==> src/rtl/clock_display_if.sv <==
// clock_display_if: binary time inputs, buttons and seven-segment outputs of the display back end
interface clock_display_if;
  logic [5:0] sec, min;
  logic [4:0] hr;
  logic am2pm, set_mode;
  logic [6:0] hex0, hex1, hex2, hex3, hex4, hex5;
  logic pm_led, busy;
  modport master (
    output sec, min, hr, am2pm, set_mode,
    input hex0, hex1, hex2, hex3, hex4, hex5, pm_led, busy
  );
  modport slave (
    input sec, min, hr, am2pm, set_mode,
    output hex0, hex1, hex2, hex3, hex4, hex5, pm_led, busy
  );
endinterface

==> src/rtl/clock_display.sv <==
// clock_display: synchronises time inputs, converts them to BCD and drives six active-low seven-segment digits
module clock_display #(
  parameter int CLK_HZ = 50_000_000,
  parameter int BLINK_HZ = 2
) (
  input logic clk,
  input logic rst,
  clock_display_if.slave bus
);
  localparam int HALF = (CLK_HZ / (2 * BLINK_HZ)) > 0 ? CLK_HZ / (2 * BLINK_HZ) : 1;
  localparam int DW = HALF > 1 ? $clog2(HALF) : 1;
  localparam logic [6:0] BLANK = 7'h7F, DASH = 7'h3F;
  localparam logic [6:0] SEG [16] = '{7'h40, 7'h79, 7'h24, 7'h30, 7'h19, 7'h12, 7'h02, 7'h78,
                                     7'h00, 7'h10, BLANK, BLANK, BLANK, BLANK, BLANK, BLANK};
  // time bits reset to the same invalid code as t_last so reset itself never triggers a conversion
  localparam logic [18:0] SYNC_RST = {2'b00, 17'h1FFFF};
  typedef enum logic [2:0] {IDLE, SEC, MIN, HR, COMMIT} state_t;
  state_t state, state_nx;
  logic [18:0] s1, s2;
  logic [16:0] t_s, t_prev, t_last;
  logic am_s, set_s, am_prev, mode_12h, last_mode, mode_w, blink_phase, pm_q, go, bad;
  logic [DW-1:0] div;
  logic [5:0] sec_w, min_w, rem;
  logic [4:0] hr_w, hr_adj;
  logic [2:0] tens;
  logic [3:0] s_t, s_o, m_t, m_o, h_t, h_o;
  logic [6:0] d [6];
  always_comb begin
    t_s = s2[16:0];
    am_s = s2[17];
    set_s = s2[18];
    go = (t_s == t_prev) && (t_s != t_last || mode_12h != last_mode);
    hr_adj = !mode_w ? hr_w : hr_w == 5'd0 ? 5'd12 : hr_w > 5'd12 ? hr_w - 5'd12 : hr_w;
    bad = sec_w > 6'd59 || min_w > 6'd59 || hr_w > 5'd23;
  end
  always_ff @(posedge clk or negedge rst)
    if (!rst) state <= IDLE;
    else state <= state_nx;
  always_comb begin
    state_nx = state;
    case (state)
      IDLE:    state_nx = go ? SEC : IDLE;
      SEC:     state_nx = rem >= 6'd10 ? SEC : MIN;
      MIN:     state_nx = rem >= 6'd10 ? MIN : HR;
      HR:      state_nx = rem >= 6'd10 ? HR : COMMIT;
      default: state_nx = IDLE;
    endcase
  end
  always_ff @(posedge clk or negedge rst)
    if (!rst) begin
      s1 <= SYNC_RST;
      s2 <= SYNC_RST;
      t_prev <= '1;
      t_last <= '1;
      am_prev <= 1'b0;
      mode_12h <= 1'b0;
      last_mode <= 1'b0;
      div <= '0;
      blink_phase <= 1'b0;
      sec_w <= '0;
      min_w <= '0;
      hr_w <= '0;
      mode_w <= 1'b0;
      rem <= '0;
      tens <= '0;
      {s_t, s_o, m_t, m_o, h_t, h_o} <= '0;
      d <= '{default: BLANK};
      pm_q <= 1'b0;
    end else begin
      s1 <= {bus.set_mode, bus.am2pm, bus.hr, bus.min, bus.sec};
      s2 <= s1;
      t_prev <= t_s;
      am_prev <= am_s;
      if (am_s && !am_prev) mode_12h <= !mode_12h;
      if (!set_s) begin
        div <= '0;
        blink_phase <= 1'b0;
      end else if (div == DW'(HALF - 1)) begin
        div <= '0;
        blink_phase <= !blink_phase;
      end else div <= div + DW'(1);
      if (state == IDLE) begin
        if (go) begin
          {hr_w, min_w, sec_w} <= t_s;
          mode_w <= mode_12h;
          rem <= t_s[5:0];
          tens <= '0;
        end
      end else if (state == COMMIT) begin
        d[0] <= bad ? DASH : SEG[s_o];
        d[1] <= bad ? DASH : SEG[s_t];
        d[2] <= bad ? DASH : SEG[m_o];
        d[3] <= bad ? DASH : SEG[m_t];
        d[4] <= bad ? DASH : SEG[h_o];
        d[5] <= bad ? DASH : (mode_w && h_t == 4'd0) ? BLANK : SEG[h_t];
        pm_q <= !bad && mode_w && hr_w >= 5'd12;
        t_last <= {hr_w, min_w, sec_w};
        last_mode <= mode_w;
      end else if (rem >= 6'd10) begin
        rem <= rem - 6'd10;
        tens <= tens + 3'd1;
      end else begin
        if (state == SEC) {s_t, s_o} <= {1'b0, tens, rem[3:0]};
        if (state == MIN) {m_t, m_o} <= {1'b0, tens, rem[3:0]};
        if (state == HR) {h_t, h_o} <= {1'b0, tens, rem[3:0]};
        rem <= state == SEC ? min_w : {1'b0, hr_adj};
        tens <= '0;
      end
    end
  always_comb begin
    bus.busy = state != IDLE;
    bus.pm_led = pm_q;
    bus.hex0 = d[0];
    bus.hex1 = d[1];
    bus.hex2 = blink_phase ? BLANK : d[2];
    bus.hex3 = blink_phase ? BLANK : d[3];
    bus.hex4 = blink_phase ? BLANK : d[4];
    bus.hex5 = blink_phase ? BLANK : d[5];
  end
endmodule
==> src/flat_wrapper.sv <==
// flat-port wrapper written by rule: the top's interface ports become plain ports
module clock_display_flat 
#(
  parameter int CLK_HZ = 50_000_000,
  parameter int BLINK_HZ = 2
)
  (clk, rst, bus_sec, bus_min, bus_hr, bus_am2pm, bus_set_mode, bus_hex0, bus_hex1, bus_hex2, bus_hex3, bus_hex4, bus_hex5, bus_pm_led, bus_busy);
  clock_display_if bus_i ();
  input logic clk;
  input logic rst;
  input wire logic [$bits(bus_i.sec)-1:0] bus_sec;
  input wire logic [$bits(bus_i.min)-1:0] bus_min;
  input wire logic [$bits(bus_i.hr)-1:0] bus_hr;
  input wire logic [$bits(bus_i.am2pm)-1:0] bus_am2pm;
  input wire logic [$bits(bus_i.set_mode)-1:0] bus_set_mode;
  output wire logic [$bits(bus_i.hex0)-1:0] bus_hex0;
  output wire logic [$bits(bus_i.hex1)-1:0] bus_hex1;
  output wire logic [$bits(bus_i.hex2)-1:0] bus_hex2;
  output wire logic [$bits(bus_i.hex3)-1:0] bus_hex3;
  output wire logic [$bits(bus_i.hex4)-1:0] bus_hex4;
  output wire logic [$bits(bus_i.hex5)-1:0] bus_hex5;
  output wire logic [$bits(bus_i.pm_led)-1:0] bus_pm_led;
  output wire logic [$bits(bus_i.busy)-1:0] bus_busy;
  assign bus_i.sec = bus_sec;
  assign bus_i.min = bus_min;
  assign bus_i.hr = bus_hr;
  assign bus_i.am2pm = bus_am2pm;
  assign bus_i.set_mode = bus_set_mode;
  assign bus_hex0 = bus_i.hex0;
  assign bus_hex1 = bus_i.hex1;
  assign bus_hex2 = bus_i.hex2;
  assign bus_hex3 = bus_i.hex3;
  assign bus_hex4 = bus_i.hex4;
  assign bus_hex5 = bus_i.hex5;
  assign bus_pm_led = bus_i.pm_led;
  assign bus_busy = bus_i.busy;
  clock_display #(.CLK_HZ(CLK_HZ), .BLINK_HZ(BLINK_HZ)) u_core (.clk(clk), .rst(rst), .bus(bus_i));
endmodule
==> config.mk <==
export PLATFORM = asap7
export DESIGN_NAME = clock_display_flat
export DESIGN_NICKNAME = d
export VERILOG_FILES = /design/src/rtl/clock_display_if.sv /design/src/rtl/clock_display.sv /design/src/flat_wrapper.sv
export SDC_FILE = /design/constraint.sdc
export NUM_CORES = 1
export LEC_CHECK = 0
export BUFFER_PORTS_ARGS = -buffer_cell BUFx3_ASAP7_75t_R
export CAP_MARGIN = 25
export CORE_AREA = 2 2 27 17.2
export CORNER = WC
export DETAILED_ROUTE_END_ITERATION = 12
export DIE_AREA = 0 0 29 19.2
export SLEW_MARGIN = 20
export SYNTH_ARGS = -nofsm -noshare
export SYNTH_HDL_FRONTEND = slang
export SYNTH_SLANG_ARGS = --single-unit
==> constraint.sdc <==
# times in ps, capacitances in fF
create_clock -name clk -period 700 [get_ports clk]
set_clock_uncertainty 10 [all_clocks]
set_input_delay 105 -clock clk [delete_from_list [all_inputs] [get_ports clk]]
set_output_delay 105 -clock clk [all_outputs]
set_load 2 [all_outputs]
==> flow_summary.json, run 1 <==
{
  "via_per_inst": 7.25,
  "synth_cell_types": 35,
  "grt_pass1_wl_um": 4350,
  "cts_tree": "done",
  "p_leak_nw": 1620,
  "rsz0062_at_grt": "no",
  "routed-wl-m3_um": 1170,
  "hp-class": "input port to flop",
  "relSlewSlack_pct": 27.4,
  "yosys_warnings": 1,
  "reg2reg_slack_ps": 53,
  "syn-cell-area_um2": 137,
  "clock_sinks": 194,
  "numCtsBuffers": 17,
  "cts_root_buf": "BUFx8",
  "critPathMaxFanout": 18,
  "tns_ps": 0,
  "drive_above_1_share_pct": 28.6,
  "fin_crit_sh_pct": 92.5,
  "syn-instance-count": 876,
  "fin_crit_ps": 647,
  "grt_start_max_net_pins": 71,
  "seq_power_share_pct": 36.9,
  "num-nets-final": 1166,
  "ir_drop_uv": 2570,
  "layout_common_cells": "DFFASRHQNx1 (194), TIEHIx1 (194), INVx1 (120), NAND2x1 (93), OA21x2 (78)",
  "maxUsedRoutingLayer": "M5",
  "routed_wl_um": 2790,
  "gp_congestion": 0.592,
  "path_class": "flop to flop",
  "vias": 9190,
  "postCtsHoldBufs": 35,
  "max_freq_mhz": 1540,
  "die-area_um2": 557,
  "critPathLaunchType": "flop",
  "ys_ff_latch": 194,
  "p_sw_w": 0.000303,
  "diodes": 0,
  "setup_violations": 0,
  "clk_latency_ps": 117,
  "p_sw_share_pct": 35.0,
  "worstPathArrival_ps": 719,
  "synthTopCellsByArea": "DFFASRHQNx1 (54%), NAND2x1 (6.0%), OA21x2 (5.8%), INVx1 (3.8%), XNOR2x2 (2.9%)",
  "initial_core_util_pct": 36.9,
  "clock_path_buffers": 2,
  "hold_viol_final": 0,
  "fp.dieW_um": 29,
  "status": "completed",
  "power_density_nw_per_um2": 5360,
  "comb_power_share_pct": 33.4,
  "slew_viol_final": 0,
  "pwr-share-clk_pct": 29.7,
  "fin_ws_ps": 52.5,
  "area_growth_pct": 18.0,
  "avgSynthCellArea_um2": 0.156,
  "grt_overflow": 0,
  "ioPinCount": 65,
  "cts_setup_buffers": 0,
  "std_cell_rows": 55,
  "preCtsSetupSlack_ps": 68.8,
  "drtAntennaViolNets": 0,
  "grt.total_usage_pct": 6.11,
  "p_int_w": 0.000561,
  "wl_m4_um": 289,
  "drc": 0,
  "cp.required_ps": 771,
  "tightest_slew_ps": 232,
  "synth_top_cell_by_area": "DFFASRHQNx1",
  "wl_m2_um": 1270,
  "firstDrtPassIters": 4,
  "hpwl_um": 1970,
  "synth_top_area_share_pct": 53.8,
  "portBuffers": 64,
  "worst_hold_slack_ps": 6.23,
  "cts-resized-gates": 0,
  "die_h_um": 19.2,
  "dr.first_iter.drc_count": 311,
  "seq_area_frac_synth_pct": 53.8,
  "core-area_um2": 370,
  "wl_per_cell_um": 2.20,
  "maxCapViolCount": 0,
  "htree_levels": 4,
  "path_clk_slew_ps": 22,
  "end_kind": "flop",
  "grt_pass1_vias": 7949
}
-- final timing paths --
path	from	to	cells after the start
worst max-delay path	u_core.s2[4]$_DFF_PN1_	u_core.min_w[4]$_DFFE_PN0P_	6
worst min-delay path	bus_hr[2]	u_core.s1[14]$_DFF_PN1_	2
worst max register to register	u_core.s2[4]$_DFF_PN1_	u_core.min_w[4]$_DFFE_PN0P_	6
worst min register to register	u_core.s1[16]$_DFF_PN1_	u_core.s2[16]$_DFF_PN1_	1
max in group asynchronous	rst	u_core.t_last[12]$_DFFE_PN1P_	3
min in group asynchronous	rst	u_core.am_prev$_DFF_PN0_	2
-- cell families after synthesis --
kind of cell / synth area share (%)
AOI/OAI and AO/OA: 16.9
and+or+nand+nor: 17.2
DFF: 53.8
adders and majority gates: 0.288
xor gates and xnor gates: 4.82
buffers and inverters: 6.90
other: 0.0320
-- critical path: stages, from the launching register on --
cell	delay [ps]
DFFASRHQNx1	116
XOR2x2	52
OR4x1	68
OR4x1	58
OR4x1	113
NOR3x1	119
OA21x2	68
-- layer usage --
metal,vias up,global-route usage (%)
M3,573,9.99
M1,3264,-
M6,0,0
M5,0,1.40
M4,57,2.24
M2,5296,16.6
M7,-,0
-- final cells by class --
class,instances,area (um^2)
Fill cell,1847,209
Sequential cell,194,73.5
Multi-Input combinational cell,505,53.7
Timing Repair Buffer,113,9.51
Tie cell,194,8.49
Clock buffer,20,5.79
Inverter,120,5.25
Tap cell,110,3.21
Clock inverter,12,1.81
-- Yosys cell counts --
master and count:
TIEHIx1 1, AND5x1 2, AOI21x1 25, AOI22x1 13, OA22x2 1, OA211x2 20
BUFx2 53, XNOR2x2 25, XNOR2x1 1, OA222x2 2, AO32x1 7, OR4x1 31
MAJx2 3, NOR3x1 2, INVx1 120, OR5x1 7, BUFx6f 1, XOR2x2 15
AO211x2 2, DFFASRHQNx1 194, OA21x2 78, AO21x1 21, NOR2x1 9, NAND2x1 93
OA31x2 1, AND4x1 8, OR2x2 9, AO221x1 6, OAI21x1 17, AND3x1 36
BUFx3 2, AND2x2 30, AO22x1 8, OR3x1 31, OAI22x1 2
-- registers in the layout, indices dropped and copies added (netlist names), 3 cells and up --
name	flops
u_core.t_prev	17
u_core.s_o	4
u_core.s_t	3
u_core.hr_w	5
u_core.d	28
u_core.rem	6
u_core.min_w	6
u_core.h_t	3
u_core.t_last	17
u_core.s1	19
u_core.tens	3
u_core.h_o	4
u_core.m_o	4
u_core.state	3
u_core.m_t	3
u_core.div	24
u_core.bus.hex0	7
u_core.s2	19
u_core.bus.hex1	7
u_core.sec_w	6
-- stage by stage --
stage                     total power (W)  std cells  area [um^2]  util (%)
after floorplan                  0.000551       1069          145         -
after global placement           0.000608       1198          151      40.7
after detailed placement         0.000609       1198          151      40.7
after CTS                        0.000869       1265          161      43.5
after global routing             0.000897       1268          161      43.5
final                            0.000865       1268          161      43.5
-- power groups by stage --
stage / clock (W) / sequential (W) / combinational [W]
finish: 0.000257 / 0.000319 / 0.000289
global route: 0.000269 / 0.000323 / 0.000305
CTS: 0.000260 / 0.000319 / 0.000289
detailed placement: 0 / 0.000323 / 0.000286
global placement: 0 / 0.000322 / 0.000286
floorplan: 0 / 0.000309 / 0.000242
No activity file was read; power rests on OpenSTA's default activity.
==> inputs of run 2 (changes only) <==
--- a/config.mk
+++ b/config.mk
@@ -7,10 +7,10 @@
 export LEC_CHECK = 0
 export BUFFER_PORTS_ARGS = -buffer_cell BUFx3_ASAP7_75t_R
 export CAP_MARGIN = 25
-export CORE_AREA = 2 2 27 17.2
+export CORE_AREA = 2 2 21.4 21.6
 export CORNER = WC
 export DETAILED_ROUTE_END_ITERATION = 12
-export DIE_AREA = 0 0 29 19.2
+export DIE_AREA = 0 0 23.4 23.6
 export SLEW_MARGIN = 20
 export SYNTH_ARGS = -nofsm -noshare
 export SYNTH_HDL_FRONTEND = slang
==> constraint.sdc (replaced) <==
# times in ps, capacitances in fF
create_clock -name clk -period 720 [get_ports clk]
set_clock_uncertainty 10 [all_clocks]
set_input_delay 108 -clock clk [delete_from_list [all_inputs] [get_ports clk]]
set_output_delay 108 -clock clk [all_outputs]
set_load 2 [all_outputs]
==> run 2 against run 1 <==
Final area hardly changed. First-iteration DRC count is 39% lower. Critical endpoint is now u_core.tens[1]$_DFFE_PN0P_. Worst hold slack worse by 0.38 ps. Non-clock buffer count grew 4. Flip-flop and latch count stayed put. Count of clock-buffer cells in the layout increased by 1. Total power down 10%. Via count fell by 4.9%.
==> flow_summary.json, run 2 (synthesis results as in run 1) <==
{
  "status": "completed",
  "fin_ws_ps": 104,
  "cts_root_buf": "BUFx4",
  "num-nets-final": 1170,
  "fill_cells": 1922,
  "cts_setup_buffers": 0,
  "maxCapViolCount": 0,
  "htree_levels": 4,
  "clock_sinks": 194,
  "seqCellArea_um2": 73.5,
  "grt_start_max_net_pins": 64,
  "largest_reg_flops": 28,
  "grt_overflow": 0,
  "clk_latency_ps": 130,
  "multiInputGateArea_um2": 53.7,
  "dp.cells": 1233,
  "preCtsSetupSlack_ps": 114,
  "drive_above_1_share_pct": 28.8,
  "tns_ps": 0,
  "clock_path_buffers": 2,
  "gp_congestion": 0.554,
  "layout_common_cells": "DFFASRHQNx1 (194), TIEHIx1 (194), INVx1 (120), NAND2x1 (93), OA21x2 (78)",
  "slew_viol_final": 0,
  "rr_worst_depth": 6,
  "cp.required_ps": 830,
  "die_h_um": 23.6,
  "ioPinCount": 65,
  "grt_pass1_vias": 7946,
  "vias": 8738,
  "rsz0062_at_grt": "no",
  "instances_no_fill": 1306,
  "fp.dieW_um": 23.4,
  "tightest_slew_ps": 241,
  "fin_crit_sh_pct": 85.5,
  "relSlewSlack_pct": 24.6,
  "routed_wl_um": 2580,
  "drc": 0,
  "worstPathArrival_ps": 726,
  "fin_crit_ps": 616,
  "path_class": "flop to flop",
  "grt.total_usage_pct": 5.66,
  "area_growth_pct": 17.9,
  "numCtsBuffers": 17,
  "regMostFlops": "u_core.d",
  "path_clk_slew_ps": 28,
  "p_leak_nw": 1590,
  "setup_violations": 0,
  "dr.first_iter.drc_count": 191,
  "power_density_nw_per_um2": 4830,
  "critPathLaunchType": "flop",
  "cts_tree": "done",
  "hpwl_um": 1850,
  "wl_per_cell_um": 1.97,
  "drtAntennaViolNets": 0,
  "grt_pass1_wl_um": 4150,
  "core-area_um2": 376,
  "top_regs": "u_core.d x28, u_core.div x24",
  "portBuffers": 64,
  "max_freq_mhz": 1620,
  "hp-class": "input port to asynchronous set/reset pin",
  "ir_drop_uv": 2080,
  "firstDrtPassIters": 3,
  "initial_core_util_pct": 36.4,
  "hold_viol_final": 0,
  "die-area_um2": 552,
  "end_kind": "flop",
  "diodes": 0,
  "via_per_inst": 6.69,
  "critPathMaxFanout": 20,
  "std_cell_rows": 72
}
## run 2: power breakdown
group          total [W]  leakage, nW  switching [W]  internal [W]
Sequential      0.000308          416      0.0000555      0.000252
Combinational   0.000277         1070       0.000126      0.000150
Clock           0.000193          100      0.0000952     0.0000978
Total           0.000778         1590       0.000276      0.000500
## run 2: what timing repair did
item | in CTS | in global routing
hold buffers | 39 | 0
hold endpoints to repair | 68 | 0
gates resized for setup | 0 | 0
## run 2: worst paths after layout
kind                                             start                      endpoint  slack, ps
worst max register to register  u_core.s2[4]$_DFF_PN1_    u_core.tens[1]$_DFFE_PN0P_        104
max in group asynchronous                          rst  u_core.t_last[5]$_DFFE_PN1P_        461
min in group clk                            bus_min[5]       u_core.s1[11]$_DFF_PN1_         16
worst min register to register  u_core.s1[9]$_DFF_PN1_        u_core.s2[9]$_DFF_PN1_         49
worst min-delay path                               rst   u_core.mode_12h$_DFFE_PN0P_          6
worst max-delay path            u_core.s2[4]$_DFF_PN1_    u_core.tens[1]$_DFFE_PN0P_        104
## run 2: layout make-up
| cell class | instances | area share [%] |
|---|---|---|
| Multi-Input combinational cell | 505 | 33.3 |
| Timing Repair Buffer | 117 | 6.23 |
| Clock inverter | 11 | 1.19 |
| Tap cell | 144 | 2.61 |
| Clock buffer | 21 | 2.50 |
| Inverter | 120 | 3.26 |
| Sequential cell | 194 | 45.6 |
| Tie cell | 194 | 5.27 |
## run 2: metrics by stage
stage          cell area, um^2  power [W]  hold WS, ps  utilization, %
3_5_place_dp               152   0.000587         57.6            40.4
2_1_floorplan              145   0.000536         55.2               -
4_1_cts                    161   0.000783         5.53            42.8
6_report                   161   0.000778         5.85            42.9
5_1_grt                    161   0.000810         2.57            42.9
3_3_place_gp               152   0.000586         57.9            40.4
## run 2: routing by layer
layer | track usage, % | wire, um
M5 | 1.03 | 40
M7 | 0 | 0
M4 | 1.83 | 174
M6 | 0 | 0
M2 | 13.4 | 1090
M3 | 11.3 | 1270
## run 2: critical path, stage by stage (launching register included)
cell and delay [ps]:
DFFASRHQNx1 119, XOR2x2 52, OR4x1 63, OR5x1 72, OR5x1 158, OA211x2 90
AO211x2 38
